`src/rtl/definitions.sv`:
```
// Shared core definitions: memory-operation encoding plus load/store unit types.
package definitions;

   typedef enum logic [2:0] {
      ld_byte_s, ld_byte_u, ld_half_s, ld_half_u, ld_word,
      str_byte, str_half_word, str_word
   } mem_operation_t;

   typedef enum logic [2:0] {IDLE, REQ1, WAIT1, REQ2, WAIT2, RESP} lsu_state_t;

   localparam logic [3:0] BE_BYTE = 4'b0001;
   localparam logic [3:0] BE_HALF = 4'b0011;
   localparam logic [3:0] BE_WORD = 4'b1111;

   typedef struct packed {
      mem_operation_t op;
      logic [31:0]    addr;
      logic [31:0]    wdata;
   } lsu_req_t;

   // Unshifted lane mask for the access size.
   function automatic logic [3:0] op_be(input mem_operation_t op);
      case (op)
         ld_byte_s, ld_byte_u, str_byte:      return BE_BYTE;
         ld_half_s, ld_half_u, str_half_word: return BE_HALF;
         default:                             return BE_WORD;
      endcase
   endfunction

   function automatic logic op_is_store(input mem_operation_t op);
      return (op == str_byte) || (op == str_half_word) || (op == str_word);
   endfunction

endpackage

```
`src/rtl/load_store_unit_if.sv`:
```
// Execute-side request/response handshake and data-memory bus of the load/store unit.
interface load_store_unit_if;
   import definitions::*;

   logic           req_valid;
   logic           req_ready;
   mem_operation_t mem_op;
   logic [31:0]    addr;
   logic [31:0]    wdata;
   logic           rsp_valid;
   logic [31:0]    rsp_rdata;
   logic           rsp_err;
   logic           mem_req;
   logic           mem_we;
   logic [29:0]    mem_addr;
   logic [3:0]     mem_be;
   logic [31:0]    mem_wdata;
   logic           mem_gnt;
   logic           mem_rvalid;
   logic [31:0]    mem_rdata;

   // slave: the LSU itself; master: execute stage plus data memory around it
   modport slave (
      input  req_valid, mem_op, addr, wdata, mem_gnt, mem_rvalid, mem_rdata,
      output req_ready, rsp_valid, rsp_rdata, rsp_err,
             mem_req, mem_we, mem_addr, mem_be, mem_wdata
   );
   modport master (
      output req_valid, mem_op, addr, wdata, mem_gnt, mem_rvalid, mem_rdata,
      input  req_ready, rsp_valid, rsp_rdata, rsp_err,
             mem_req, mem_we, mem_addr, mem_be, mem_wdata
   );
endinterface

```
`src/rtl/lsu_data_align.sv`:
```
// Combinational lane alignment: byte enables and store shifting for both beats,
// plus load extraction and sign/zero extension from the {beat2, beat1} pair.
module lsu_data_align
   import definitions::*;
(
   input  mem_operation_t op,
   input  logic [1:0]     off,
   input  logic [31:0]    wdata,
   input  logic [31:0]    beat1,
   input  logic [31:0]    beat2,
   output logic [3:0]     be1,
   output logic [3:0]     be2,
   output logic [31:0]    wdata1,
   output logic [31:0]    wdata2,
   output logic           split,
   output logic           misaligned,
   output logic [31:0]    rdata
);
   logic [4:0]  sh;
   logic [7:0]  be_pair;
   logic [63:0] wd_pair;
   logic [31:0] rd_word;

   assign sh = {off, 3'b000};

   // Lanes shifted past bit 3 spill into the following word
   assign be_pair         = {4'b0000, op_be(op)} << off;
   assign {be2, be1}      = be_pair;
   assign wd_pair         = {32'h0, wdata} << sh;
   assign {wdata2, wdata1} = wd_pair;
   assign split           = |be2;
   assign misaligned      = ((op_be(op) == BE_HALF) && off[0]) ||
                            ((op_be(op) == BE_WORD) && (off != 2'b00));
   assign rd_word         = 32'({beat2, beat1} >> sh);

   always_comb begin
      rdata = '0;
      unique case (op)
         ld_byte_s: rdata = {{24{rd_word[7]}}, rd_word[7:0]};
         ld_byte_u: rdata = {24'h0, rd_word[7:0]};
         ld_half_s: rdata = {{16{rd_word[15]}}, rd_word[15:0]};
         ld_half_u: rdata = {16'h0, rd_word[15:0]};
         ld_word:   rdata = rd_word;
         default:   rdata = '0;
      endcase
   end
endmodule

```
`src/rtl/load_store_unit.sv`:
```
// Load/store unit: one access per handshake onto a word bus with grant/valid beats.
// Define LSU_MISALIGNED_SPLIT_EN to perform misaligned accesses (two beats when crossing a word).
module load_store_unit
   import definitions::*;
#(
   parameter int DATA_W = 32
) (
   input logic              clk,
   input logic              rstN,
   load_store_unit_if.slave bus
);
`ifdef LSU_MISALIGNED_SPLIT_EN
   localparam bit SPLIT_EN = 1'b1;
`else
   localparam bit SPLIT_EN = 1'b0;
`endif

   lsu_state_t        state, state_nxt;
   lsu_req_t          req_q, req_cur;
   logic [DATA_W-1:0] beat1_q, beat1, ld_data, wdata1, wdata2;
   logic [3:0]        be1, be2;
   logic              split, misaligned, reject, need_split;
   logic              enter_req1, enter_req2, enter_resp;

   // In IDLE the live request drives alignment so REQ1 fields are ready on entry
   always_comb begin
      req_cur = req_q;
      if (state == IDLE) begin
         req_cur.op    = bus.mem_op;
         req_cur.addr  = bus.addr;
         req_cur.wdata = bus.wdata;
      end
   end

   assign beat1 = (state == WAIT1) ? bus.mem_rdata : beat1_q;

   lsu_data_align u_align (
      .op(req_cur.op), .off(req_cur.addr[1:0]), .wdata(req_cur.wdata),
      .beat1(beat1), .beat2(bus.mem_rdata),
      .be1(be1), .be2(be2), .wdata1(wdata1), .wdata2(wdata2),
      .split(split), .misaligned(misaligned), .rdata(ld_data)
   );

   assign reject        = misaligned && !SPLIT_EN;
   assign need_split    = split && SPLIT_EN;
   assign bus.req_ready = (state == IDLE);

   always_ff @(posedge clk or negedge rstN) begin
      if (!rstN) state <= IDLE;
      else       state <= state_nxt;
   end

   always_comb begin
      state_nxt = state;
      unique case (state)
         IDLE:    if (bus.req_valid)  state_nxt = reject ? RESP : REQ1;
         REQ1:    if (bus.mem_gnt)    state_nxt = WAIT1;
         WAIT1:   if (bus.mem_rvalid) state_nxt = need_split ? REQ2 : RESP;
         REQ2:    if (bus.mem_gnt)    state_nxt = WAIT2;
         WAIT2:   if (bus.mem_rvalid) state_nxt = RESP;
         RESP:                        state_nxt = IDLE;
         default:                     state_nxt = IDLE;
      endcase
   end

   assign enter_req1 = (state_nxt == REQ1) && (state != REQ1);
   assign enter_req2 = (state_nxt == REQ2) && (state != REQ2);
   assign enter_resp = (state_nxt == RESP);

   always_ff @(posedge clk or negedge rstN) begin
      if (!rstN) begin
         req_q         <= '0;
         beat1_q       <= '0;
         bus.rsp_valid <= 1'b0;
         bus.rsp_err   <= 1'b0;
         bus.rsp_rdata <= '0;
         bus.mem_req   <= 1'b0;
         bus.mem_we    <= 1'b0;
         bus.mem_addr  <= '0;
         bus.mem_be    <= '0;
         bus.mem_wdata <= '0;
      end else begin
         if ((state == IDLE) && bus.req_valid) req_q   <= req_cur;
         if ((state == WAIT1) && bus.mem_rvalid) beat1_q <= bus.mem_rdata;
         bus.rsp_valid <= enter_resp;
         bus.mem_req   <= (state_nxt == REQ1) || (state_nxt == REQ2);
         if (enter_req1) begin
            bus.mem_we    <= op_is_store(req_cur.op);
            bus.mem_addr  <= req_cur.addr[DATA_W-1:2];
            bus.mem_be    <= be1;
            bus.mem_wdata <= wdata1;
         end
         // Second beat targets the next word; the 30-bit add wraps on its own
         if (enter_req2) begin
            bus.mem_addr  <= req_q.addr[DATA_W-1:2] + 30'd1;
            bus.mem_be    <= be2;
            bus.mem_wdata <= wdata2;
         end
         // RESP is entered straight from IDLE only for a rejected access
         if (enter_resp) begin
            bus.rsp_err   <= (state == IDLE);
            bus.rsp_rdata <= (state == IDLE) ? '0 : ld_data;
         end
      end
   end
endmodule

```
`src/flat_wrapper.sv`:
```
// flat-port wrapper written by rule: the top's interface ports become plain ports
module load_store_unit_flat import definitions::*;
#(
   parameter int DATA_W = 32
)
  (clk, rstN, bus_req_valid, bus_mem_op, bus_addr, bus_wdata, bus_mem_gnt, bus_mem_rvalid, bus_mem_rdata, bus_req_ready, bus_rsp_valid, bus_rsp_rdata, bus_rsp_err, bus_mem_req, bus_mem_we, bus_mem_addr, bus_mem_be, bus_mem_wdata);
  load_store_unit_if bus_i ();
  input logic clk;
  input logic rstN;
  input wire logic [$bits(bus_i.req_valid)-1:0] bus_req_valid;
  input wire logic [$bits(bus_i.mem_op)-1:0] bus_mem_op;
  input wire logic [$bits(bus_i.addr)-1:0] bus_addr;
  input wire logic [$bits(bus_i.wdata)-1:0] bus_wdata;
  input wire logic [$bits(bus_i.mem_gnt)-1:0] bus_mem_gnt;
  input wire logic [$bits(bus_i.mem_rvalid)-1:0] bus_mem_rvalid;
  input wire logic [$bits(bus_i.mem_rdata)-1:0] bus_mem_rdata;
  output wire logic [$bits(bus_i.req_ready)-1:0] bus_req_ready;
  output wire logic [$bits(bus_i.rsp_valid)-1:0] bus_rsp_valid;
  output wire logic [$bits(bus_i.rsp_rdata)-1:0] bus_rsp_rdata;
  output wire logic [$bits(bus_i.rsp_err)-1:0] bus_rsp_err;
  output wire logic [$bits(bus_i.mem_req)-1:0] bus_mem_req;
  output wire logic [$bits(bus_i.mem_we)-1:0] bus_mem_we;
  output wire logic [$bits(bus_i.mem_addr)-1:0] bus_mem_addr;
  output wire logic [$bits(bus_i.mem_be)-1:0] bus_mem_be;
  output wire logic [$bits(bus_i.mem_wdata)-1:0] bus_mem_wdata;
  assign bus_i.req_valid = bus_req_valid;
  assign bus_i.mem_op = bus_mem_op;
  assign bus_i.addr = bus_addr;
  assign bus_i.wdata = bus_wdata;
  assign bus_i.mem_gnt = bus_mem_gnt;
  assign bus_i.mem_rvalid = bus_mem_rvalid;
  assign bus_i.mem_rdata = bus_mem_rdata;
  assign bus_req_ready = bus_i.req_ready;
  assign bus_rsp_valid = bus_i.rsp_valid;
  assign bus_rsp_rdata = bus_i.rsp_rdata;
  assign bus_rsp_err = bus_i.rsp_err;
  assign bus_mem_req = bus_i.mem_req;
  assign bus_mem_we = bus_i.mem_we;
  assign bus_mem_addr = bus_i.mem_addr;
  assign bus_mem_be = bus_i.mem_be;
  assign bus_mem_wdata = bus_i.mem_wdata;
  load_store_unit #(.DATA_W(DATA_W)) u_core (.clk(clk), .rstN(rstN), .bus(bus_i));
endmodule
```
`config.mk`:
```
export PLATFORM = asap7
export DESIGN_NAME = load_store_unit_flat
export DESIGN_NICKNAME = d
export VERILOG_FILES = /design/src/rtl/definitions.sv /design/src/rtl/load_store_unit_if.sv /design/src/rtl/lsu_data_align.sv /design/src/rtl/load_store_unit.sv /design/src/flat_wrapper.sv
export SDC_FILE = /design/constraint.sdc
export NUM_CORES = 1
export LEC_CHECK = 0
export ABC_CLOCK_PERIOD_IN_PS = 580
export BUFFER_PORTS_ARGS = -buffer_cell BUFx2_ASAP7_75t_R
export CAP_MARGIN = 30
export CORE_MARGIN = 1.5
export CORE_UTILIZATION = 38
export CORNER = TC
export DETAILED_ROUTE_END_ITERATION = 8
export HOLD_SLACK_MARGIN = 2.0
export SKIP_CTS_REPAIR_TIMING = 1
export SLEW_MARGIN = 40
export SYNTH_ARGS = -nofsm -noshare
export SYNTH_HDL_FRONTEND = slang
export SYNTH_SLANG_ARGS = --single-unit
```
`constraint.sdc`:
```
# times in ps, capacitances in fF
create_clock -name clk -period 580 [get_ports clk]
set_input_delay 174 -clock clk [delete_from_list [all_inputs] [get_ports clk]]
set_output_delay 174 -clock clk [all_outputs]
set_load 1 [all_outputs]
```
==> results.json, run 1 <==
{
  "synth_compound_area_share_pct": 29.7,
  "hold_violations": 0,
  "synth-main-ff-cell": "DFFASRHQNx1",
  "nets": 1724,
  "die_w_um": 24.2,
  "cts_sinks": 204,
  "yosys_warnings": 1,
  "initial_utilization_pct": 38.4,
  "wl_per_cell_um": 2.38,
  "postRouteWirelength_mm": 4.28,
  "grt_pass1_vias": 11300,
  "cp_cell_sequence": "NAND3x2 -> INVx3 -> OA211x2 -> OR4x1 -> AO31x2 -> AND2x4 -> OA211x2 -> AOI21x1",
  "drv_slew": 0,
  "clock_latency_ps": 101,
  "clk_pin_slew_ps": 16,
  "fin_ws_ps": 55.3,
  "drt-initial-drc-count": 338,
  "syn_inst": 1257,
  "num_vias": 13000,
  "whs_ps": 56.7,
  "p_sw_share_pct": 39.3,
  "crit_type": "flop to flop",
  "clkPwrFrac_pct": 13.1,
  "path_max_fanout": 60,
  "antenna_cells": 0,
  "dpl_cell_area_um2": 195,
  "p_seq_share_pct": 27.8,
  "core_um2": 446,
  "status": "complete, no violations",
  "power_frac_comb_pct": 59.1,
  "synth_top_area_share_pct": 45.2,
  "worst_pin_slew_ps": 177,
  "io_pins": 207,
  "worst_ep_required_time_ps": 657,
  "multi_input_comb_area_um2": 78.9,
  "synth.distinct_cells": 33,
  "cts_tree": "done",
  "port_buffers": 206,
  "drive_gt1_share_pct": 32.9,
  "yosys.area_share.adder_pct": 0,
  "end_kind": "flop",
  "area_delta_synth_final_pct": 18.5,
  "nFillCells": 2358,
  "dr_wl_m4_um": 484,
  "power_density_nw_per_um2": 14500,
  "finalInstanceArea_um2": 203,
  "period_minus_slack_ps": 525,
  "wl_m2_mm": 1.73,
  "grt_overflow_total": 0,
  "setup_viol": 0,
  "power.switching_mw": 1.16,
  "crit_path_top_delay_cell": "DFFASRHQNx1",
  "drc_errors": 0,
  "cp.arrival_ps": 601,
  "ctsLongestPathBuffers": 3,
  "start_kind": "flop",
  "setup-tns-final_ps": 0,
  "ir_drop_uv": 7330,
  "grt_pass1_wl_mm": 6.50,
  "ys_seq_elements": 204,
  "synth_comb_area_leader": "compound AO/OA/AOI/OAI gates",
  "seq_area_um2": 77.3,
  "cts_root_buffer": "BUFx4",
  "die_h_um": 24.2,
  "ant_nets": 0,
  "slew_headroom_pct": 44.7,
  "dieArea_um2": 587,
  "p_int_mw": 1.79,
  "synthArstFlopShare_pct": 100,
  "cts_buffers": 27,
  "rows": 78,
  "grt.total_usage_pct": 8.48,
  "leakage_nw": 136,
  "clock_skew_ps": 6.12,
  "period_share_pct": 90.5,
  "wl_m3_mm": 1.89,
  "viasPerCell": 7.23,
  "synth_simple_gate_area_share_pct": 16.2,
  "grt_setup_unrepaired": "false",
  "dp_hpwl_mm": 3.07,
  "yosysSeqAreaShare_pct": 45.2,
  "timing.max_cap.violations": 0,
  "dr.pass1.iters": 4,
  "fmax_ghz": 1.91,
  "grt_max_degree": 95,
  "preCtsSetupSlack_ps": 62.8,
  "synthXorXnorAreaFrac_pct": 0.187,
  "cp_slowest_stage_delay_ps": 107,
  "netlist_area_um2": 171,
  "path_common_cell": "OA211x2",
  "htreeDepth": 1,
  "yosysTopAreaCell": "DFFASRHQNx1",
  "syn_area_per_cell_um2": 0.136,
  "fin_util_pct": 45.5,
  "holdCritPathClass": "flop to flop",
  "gp_congestion": 0.562,
  "synth_area_leaders": "DFFASRHQNx1, AO21x1, OA211x2"
}
==> power groups by stage <==
stage | Clock, mW | Sequential (mW) | Combinational [mW]
detailed placement | 0 | 0.829 | 1.72
global route | 0.408 | 0.832 | 1.83
floorplan | 0 | 0.807 | 1.48
global placement | 0 | 0.826 | 1.71
finish | 0.387 | 0.820 | 1.74
CTS | 0.392 | 0.821 | 1.73
==> cells in the mapped netlist (all sizes together), types with 3 or more instances <==
master,instances
AO21,209
DFFASRHQN,204
INV,147
NOR2,112
BUF,103
OA21,99
OA211,98
NAND2,73
OR3,45
AOI21,36
OR2,26
OAI22,23
AND2,22
AND3,14
AND4,14
AO221,11
OAI21,11
OR4,3
==> area by class of cell <==
cell class | instances | share of cell area [%]
tie | 204 | 4.40
inverter | 147 | 3.19
tap | 156 | 2.24
multi-input combinational | 802 | 38.9
clock inverter | 5 | 0.180
clock buffer | 44 | 3.43
sequential | 204 | 38.1
timing repair buffer | 234 | 9.50
==> cell families (layout without fill, tap and decap cells) <==
family / after synthesis / after routing
compound gates: 490 / 490
simple gates: 310 / 310
flops: 204 / 204
other cells: 1 / 204
xor+xnor: 2 / 2
buf+inv: 250 / 430
==> metal layers <==
metal	vias up	GRT usage (%)	part of all wire [%]
M1	4791	-	-
M3	764	15.5	44
M7	-	0	0
M4	165	3.21	11
M2	7272	21.0	40
M6	0	0	0
M5	2	2.17	4.1
==> critical path, delay by kind of cell, from the launching register on <==
family,cells,cell delay (ps)
AND/OR/NAND/NOR,3,157
AO/OA/AOI/OAI,4,172
buffers and inverters,1,25
flip-flops,1,107
==> layout by cell type, fill, tap and decap left out <==
| cell type | Yosys | final |
|---|---|---|
| BUFx6f | 9 | 8 |
| AO21x2 | 2 | 3 |
| NAND2x1 | 72 | 72 |
| BUFx3 | 11 | 15 |
| BUFx24 | 0 | 2 |
| TIEHIx1 | 1 | 204 |
| AND2x4 | 1 | 1 |
| XNOR2x2 | 1 | 1 |
| BUFx8 | 0 | 32 |
| OA21x2 | 99 | 99 |
| NOR2x1 | 111 | 111 |
| INVx1 | 146 | 146 |
| AOI21x1 | 36 | 36 |
| NAND2x2 | 1 | 1 |
| OR3x1 | 45 | 45 |
| AND3x1 | 14 | 14 |
| OA211x2 | 98 | 98 |
| AND4x1 | 14 | 14 |
| BUFx10 | 0 | 4 |
| NAND3x2 | 1 | 1 |
| OAI21x1 | 11 | 11 |
| AO21x1 | 207 | 206 |
| NOR2x2 | 1 | 1 |
| XOR2x2 | 1 | 1 |
| OAI22x1 | 23 | 23 |
| OR4x1 | 3 | 3 |
| OR2x2 | 26 | 26 |
| BUFx16f | 0 | 2 |
| INVx3 | 1 | 6 |
| OA33x2 | 1 | 1 |
| DFFASRHQNx1 | 204 | 204 |
| BUFx5 | 0 | 1 |
| AND2x2 | 21 | 21 |
| BUFx4 | 0 | 3 |
| AO221x1 | 11 | 11 |
| AO31x2 | 1 | 1 |
| AOI211x1 | 1 | 1 |
| BUFx2 | 82 | 211 |
==> through the flow <==
stage,instances,power [mW]
5_1_grt,1796,3.07
4_1_cts,1794,2.94
6_report,1796,2.95
3_3_place_gp,1743,2.53
2_1_floorplan,1460,2.29
3_5_place_dp,1745,2.55
==> final timing paths <==
| path | endpoint | slack [ps] | start | cells after the start |
|---|---|---|---|---|
| min in group asynchronous | u_core.req_q[36] | 83 | rstN | 1 |
| max | u_core.bus.mem_addr[0] | 55 | u_core.state[0] | 8 |
| min reg2reg | u_core.bus.rsp_rdata[31] | 57 | u_core.bus.rsp_rdata[31] | 1 |
| min | u_core.bus.rsp_rdata[31] | 57 | u_core.bus.rsp_rdata[31] | 1 |
| max in group asynchronous | u_core.req_q[29] | 349 | rstN | 2 |
| max reg2reg | u_core.bus.mem_addr[0] | 55 | u_core.state[0] | 8 |
==> registers in the layout, summed over array words and instances (netlist names) <==
register,flops
u_core.req_q,67
u_core.beat1_q,32
u_core.bus.mem_wdata,32
u_core.bus.rsp_rdata,32
u_core.bus.mem_addr,30
u_core.bus.mem_be,4
u_core.state,3
u_core.bus.mem_req,1
u_core.bus.mem_we,1
u_core.bus.rsp_err,1
u_core.bus.rsp_valid,1
No activity file was read; power rests on OpenSTA's default activity.
==> inputs of run 2 (changes only) <==
--- a/config.mk
+++ b/config.mk
@@ -17,4 +17,6 @@
 export SLEW_MARGIN = 40
 export SYNTH_ARGS = -nofsm -noshare
 export SYNTH_HDL_FRONTEND = slang
+export SYNTH_HIERARCHICAL = 1
+export SYNTH_MINIMUM_KEEP_SIZE = 0
 export SYNTH_SLANG_ARGS = --single-unit
==> run 2 against run 1 <==
Effect of this change:
- fmax decreased by 4.1%
- synthesized cell count increased by 5.3%
- largest cell class unchanged
- sequential share of layout area decreased by 0.84 points
- sequential cell count unchanged
==> results.json, run 2 <==
{
  "status": "complete, no violations",
  "die_h_um": 24.6,
  "cp_cell_sequence": "AND2x4 -> NAND2x2 -> INVx4 -> BUFx6f -> BUFx24 -> BUFx24 -> BUFx2",
  "htreeDepth": 1,
  "syn_inst": 1323,
  "cp_slowest_stage_delay_ps": 64,
  "grt_max_degree": 68,
  "final_cell_mix": "AO21x1, BUFx2, DFFASRHQNx1, TIEHIx1, NOR2x1",
  "timing.max_cap.violations": 0,
  "dp_hpwl_mm": 3.29,
  "grt_pass1_vias": 11200,
  "drv_slew": 0,
  "crit_path_top_delay_cell": "DFFASRHQNx1",
  "port_buffers": 206,
  "hold_violations": 0,
  "worst_pin_slew_ps": 142,
  "wl_per_cell_um": 2.37,
  "gp_congestion": 0.569,
  "end_kind": "output port",
  "num_vias": 12800,
  "drive_gt1_share_pct": 29.9,
  "grt_pass1_wl_mm": 6.52,
  "final_cell_count_no_fill": 1843,
  "clk_pin_slew_ps": 15,
  "postRouteWirelength_mm": 4.38,
  "fmax_ghz": 1.83,
  "core_um2": 460,
  "dieArea_um2": 603,
  "cp.arrival_ps": 373,
  "viasPerCell": 6.96,
  "cts_tree": "done",
  "largest_reg_flops": 67,
  "antenna_cells": 0,
  "grt.total_usage_pct": 8.37,
  "rows": 79,
  "cts_root_buffer": "BUFx8",
  "cts_sinks": 204,
  "cp_top_family": "buffers and inverters",
  "area_delta_synth_final_pct": 17.4,
  "setup-tns-final_ps": 0,
  "drt-initial-drc-count": 281,
  "path_max_fanout": 46,
  "drc_errors": 0,
  "top_register": "u_core/req_q",
  "cts_buffers": 14,
  "setup_viol": 0,
  "holdCritPathClass": "flop to flop",
  "dp.cells": 1813,
  "final_common_cell": "AO21x1",
  "grt_overflow_total": 0,
  "crit_type": "flop to output port",
  "initial_utilization_pct": 38.4,
  "yosys_warnings": 34,
  "clock_latency_ps": 85,
  "io_pins": 207,
  "period_minus_slack_ps": 547,
  "critPathBufInv": 5,
  "ctsLongestPathBuffers": 3,
  "nets": 1781,
  "clock_skew_ps": 8.34,
  "period_share_pct": 94.3,
  "slew_headroom_pct": 55.6,
  "worst_ep_required_time_ps": 406,
  "syn_area_per_cell_um2": 0.134,
  "netlist_area_um2": 177,
  "ant_nets": 0,
  "start_kind": "flop",
  "dr.pass1.iters": 6,
  "path_common_cell": "BUFx24",
  "die_w_um": 24.6,
  "grt_setup_unrepaired": "false"
}
==> run 2: layout make-up <==
class | instances | area, um^2
Multi-Input combinational cell | 862 | 82.2
Timing Repair Buffer | 246 | 22.0
Fill cell | 2434 | 252
Tap cell | 158 | 4.61
Clock inverter | 3 | 0.802
Tie cell | 204 | 8.92
Sequential cell | 204 | 77.3
Clock buffer | 21 | 5.03
Inverter | 145 | 6.43
==> run 2: metal layers <==
layer	part of all wire [%]	wire length (um)	global-route usage [%]
M4	9.4	410	2.48
M2	44	1920	21.8
M3	40	1770	13.9
M6	0	0	0
M5	6.3	276	3.44
M7	0	0	0
==> run 2: path summary, 6_finish.rpt <==
check,from,end,slack (ps),depth (start not counted)
max,u_core/state[0],bus_req_ready,33,7
min,u_core/bus.rsp_err,u_core/bus.rsp_err,59,1
max reg2reg,u_core/state[1],u_core/bus.mem_addr[19],70,15
min reg2reg,u_core/bus.rsp_err,u_core/bus.rsp_err,59,1
max in group asynchronous,rstN,u_core/req_q[66],296,4
min in group asynchronous,rstN,u_core/bus.rsp_rdata[25],94,1
==> run 2: worst reg2reg max path: stages, from the launching register on <==
cell	delay (ps)
DFFASRHQNx1	65
AND2x4	29
NAND2x2	23
INVx4	26
NOR2x1	16
AO21x1	34
XNOR2x2	43
AO22x1	27
AO21x1	21
AO21x1	26
AO221x2	41
BUFx3	26
BUFx16f	27
BUFx16f	30
OR3x1	50
OA21x2	18
==> run 2: stage by stage <==
stage	util [%]	cell area [um^2]	hold WS [ps]	setup slack (ps)
after floorplan	-	185	56.5	20.9
after global placement	43.0	198	59.0	42.5
final	45.1	207	58.6	33.0
after CTS	44.8	206	59.5	34.0
after global routing	45.1	207	62.0	17.2
after detailed placement	43.5	200	60.0	39.9
Power of run 2 is not shown: default switching activity piles up to over one toggle a cycle in this logic, so the estimate is an artifact.
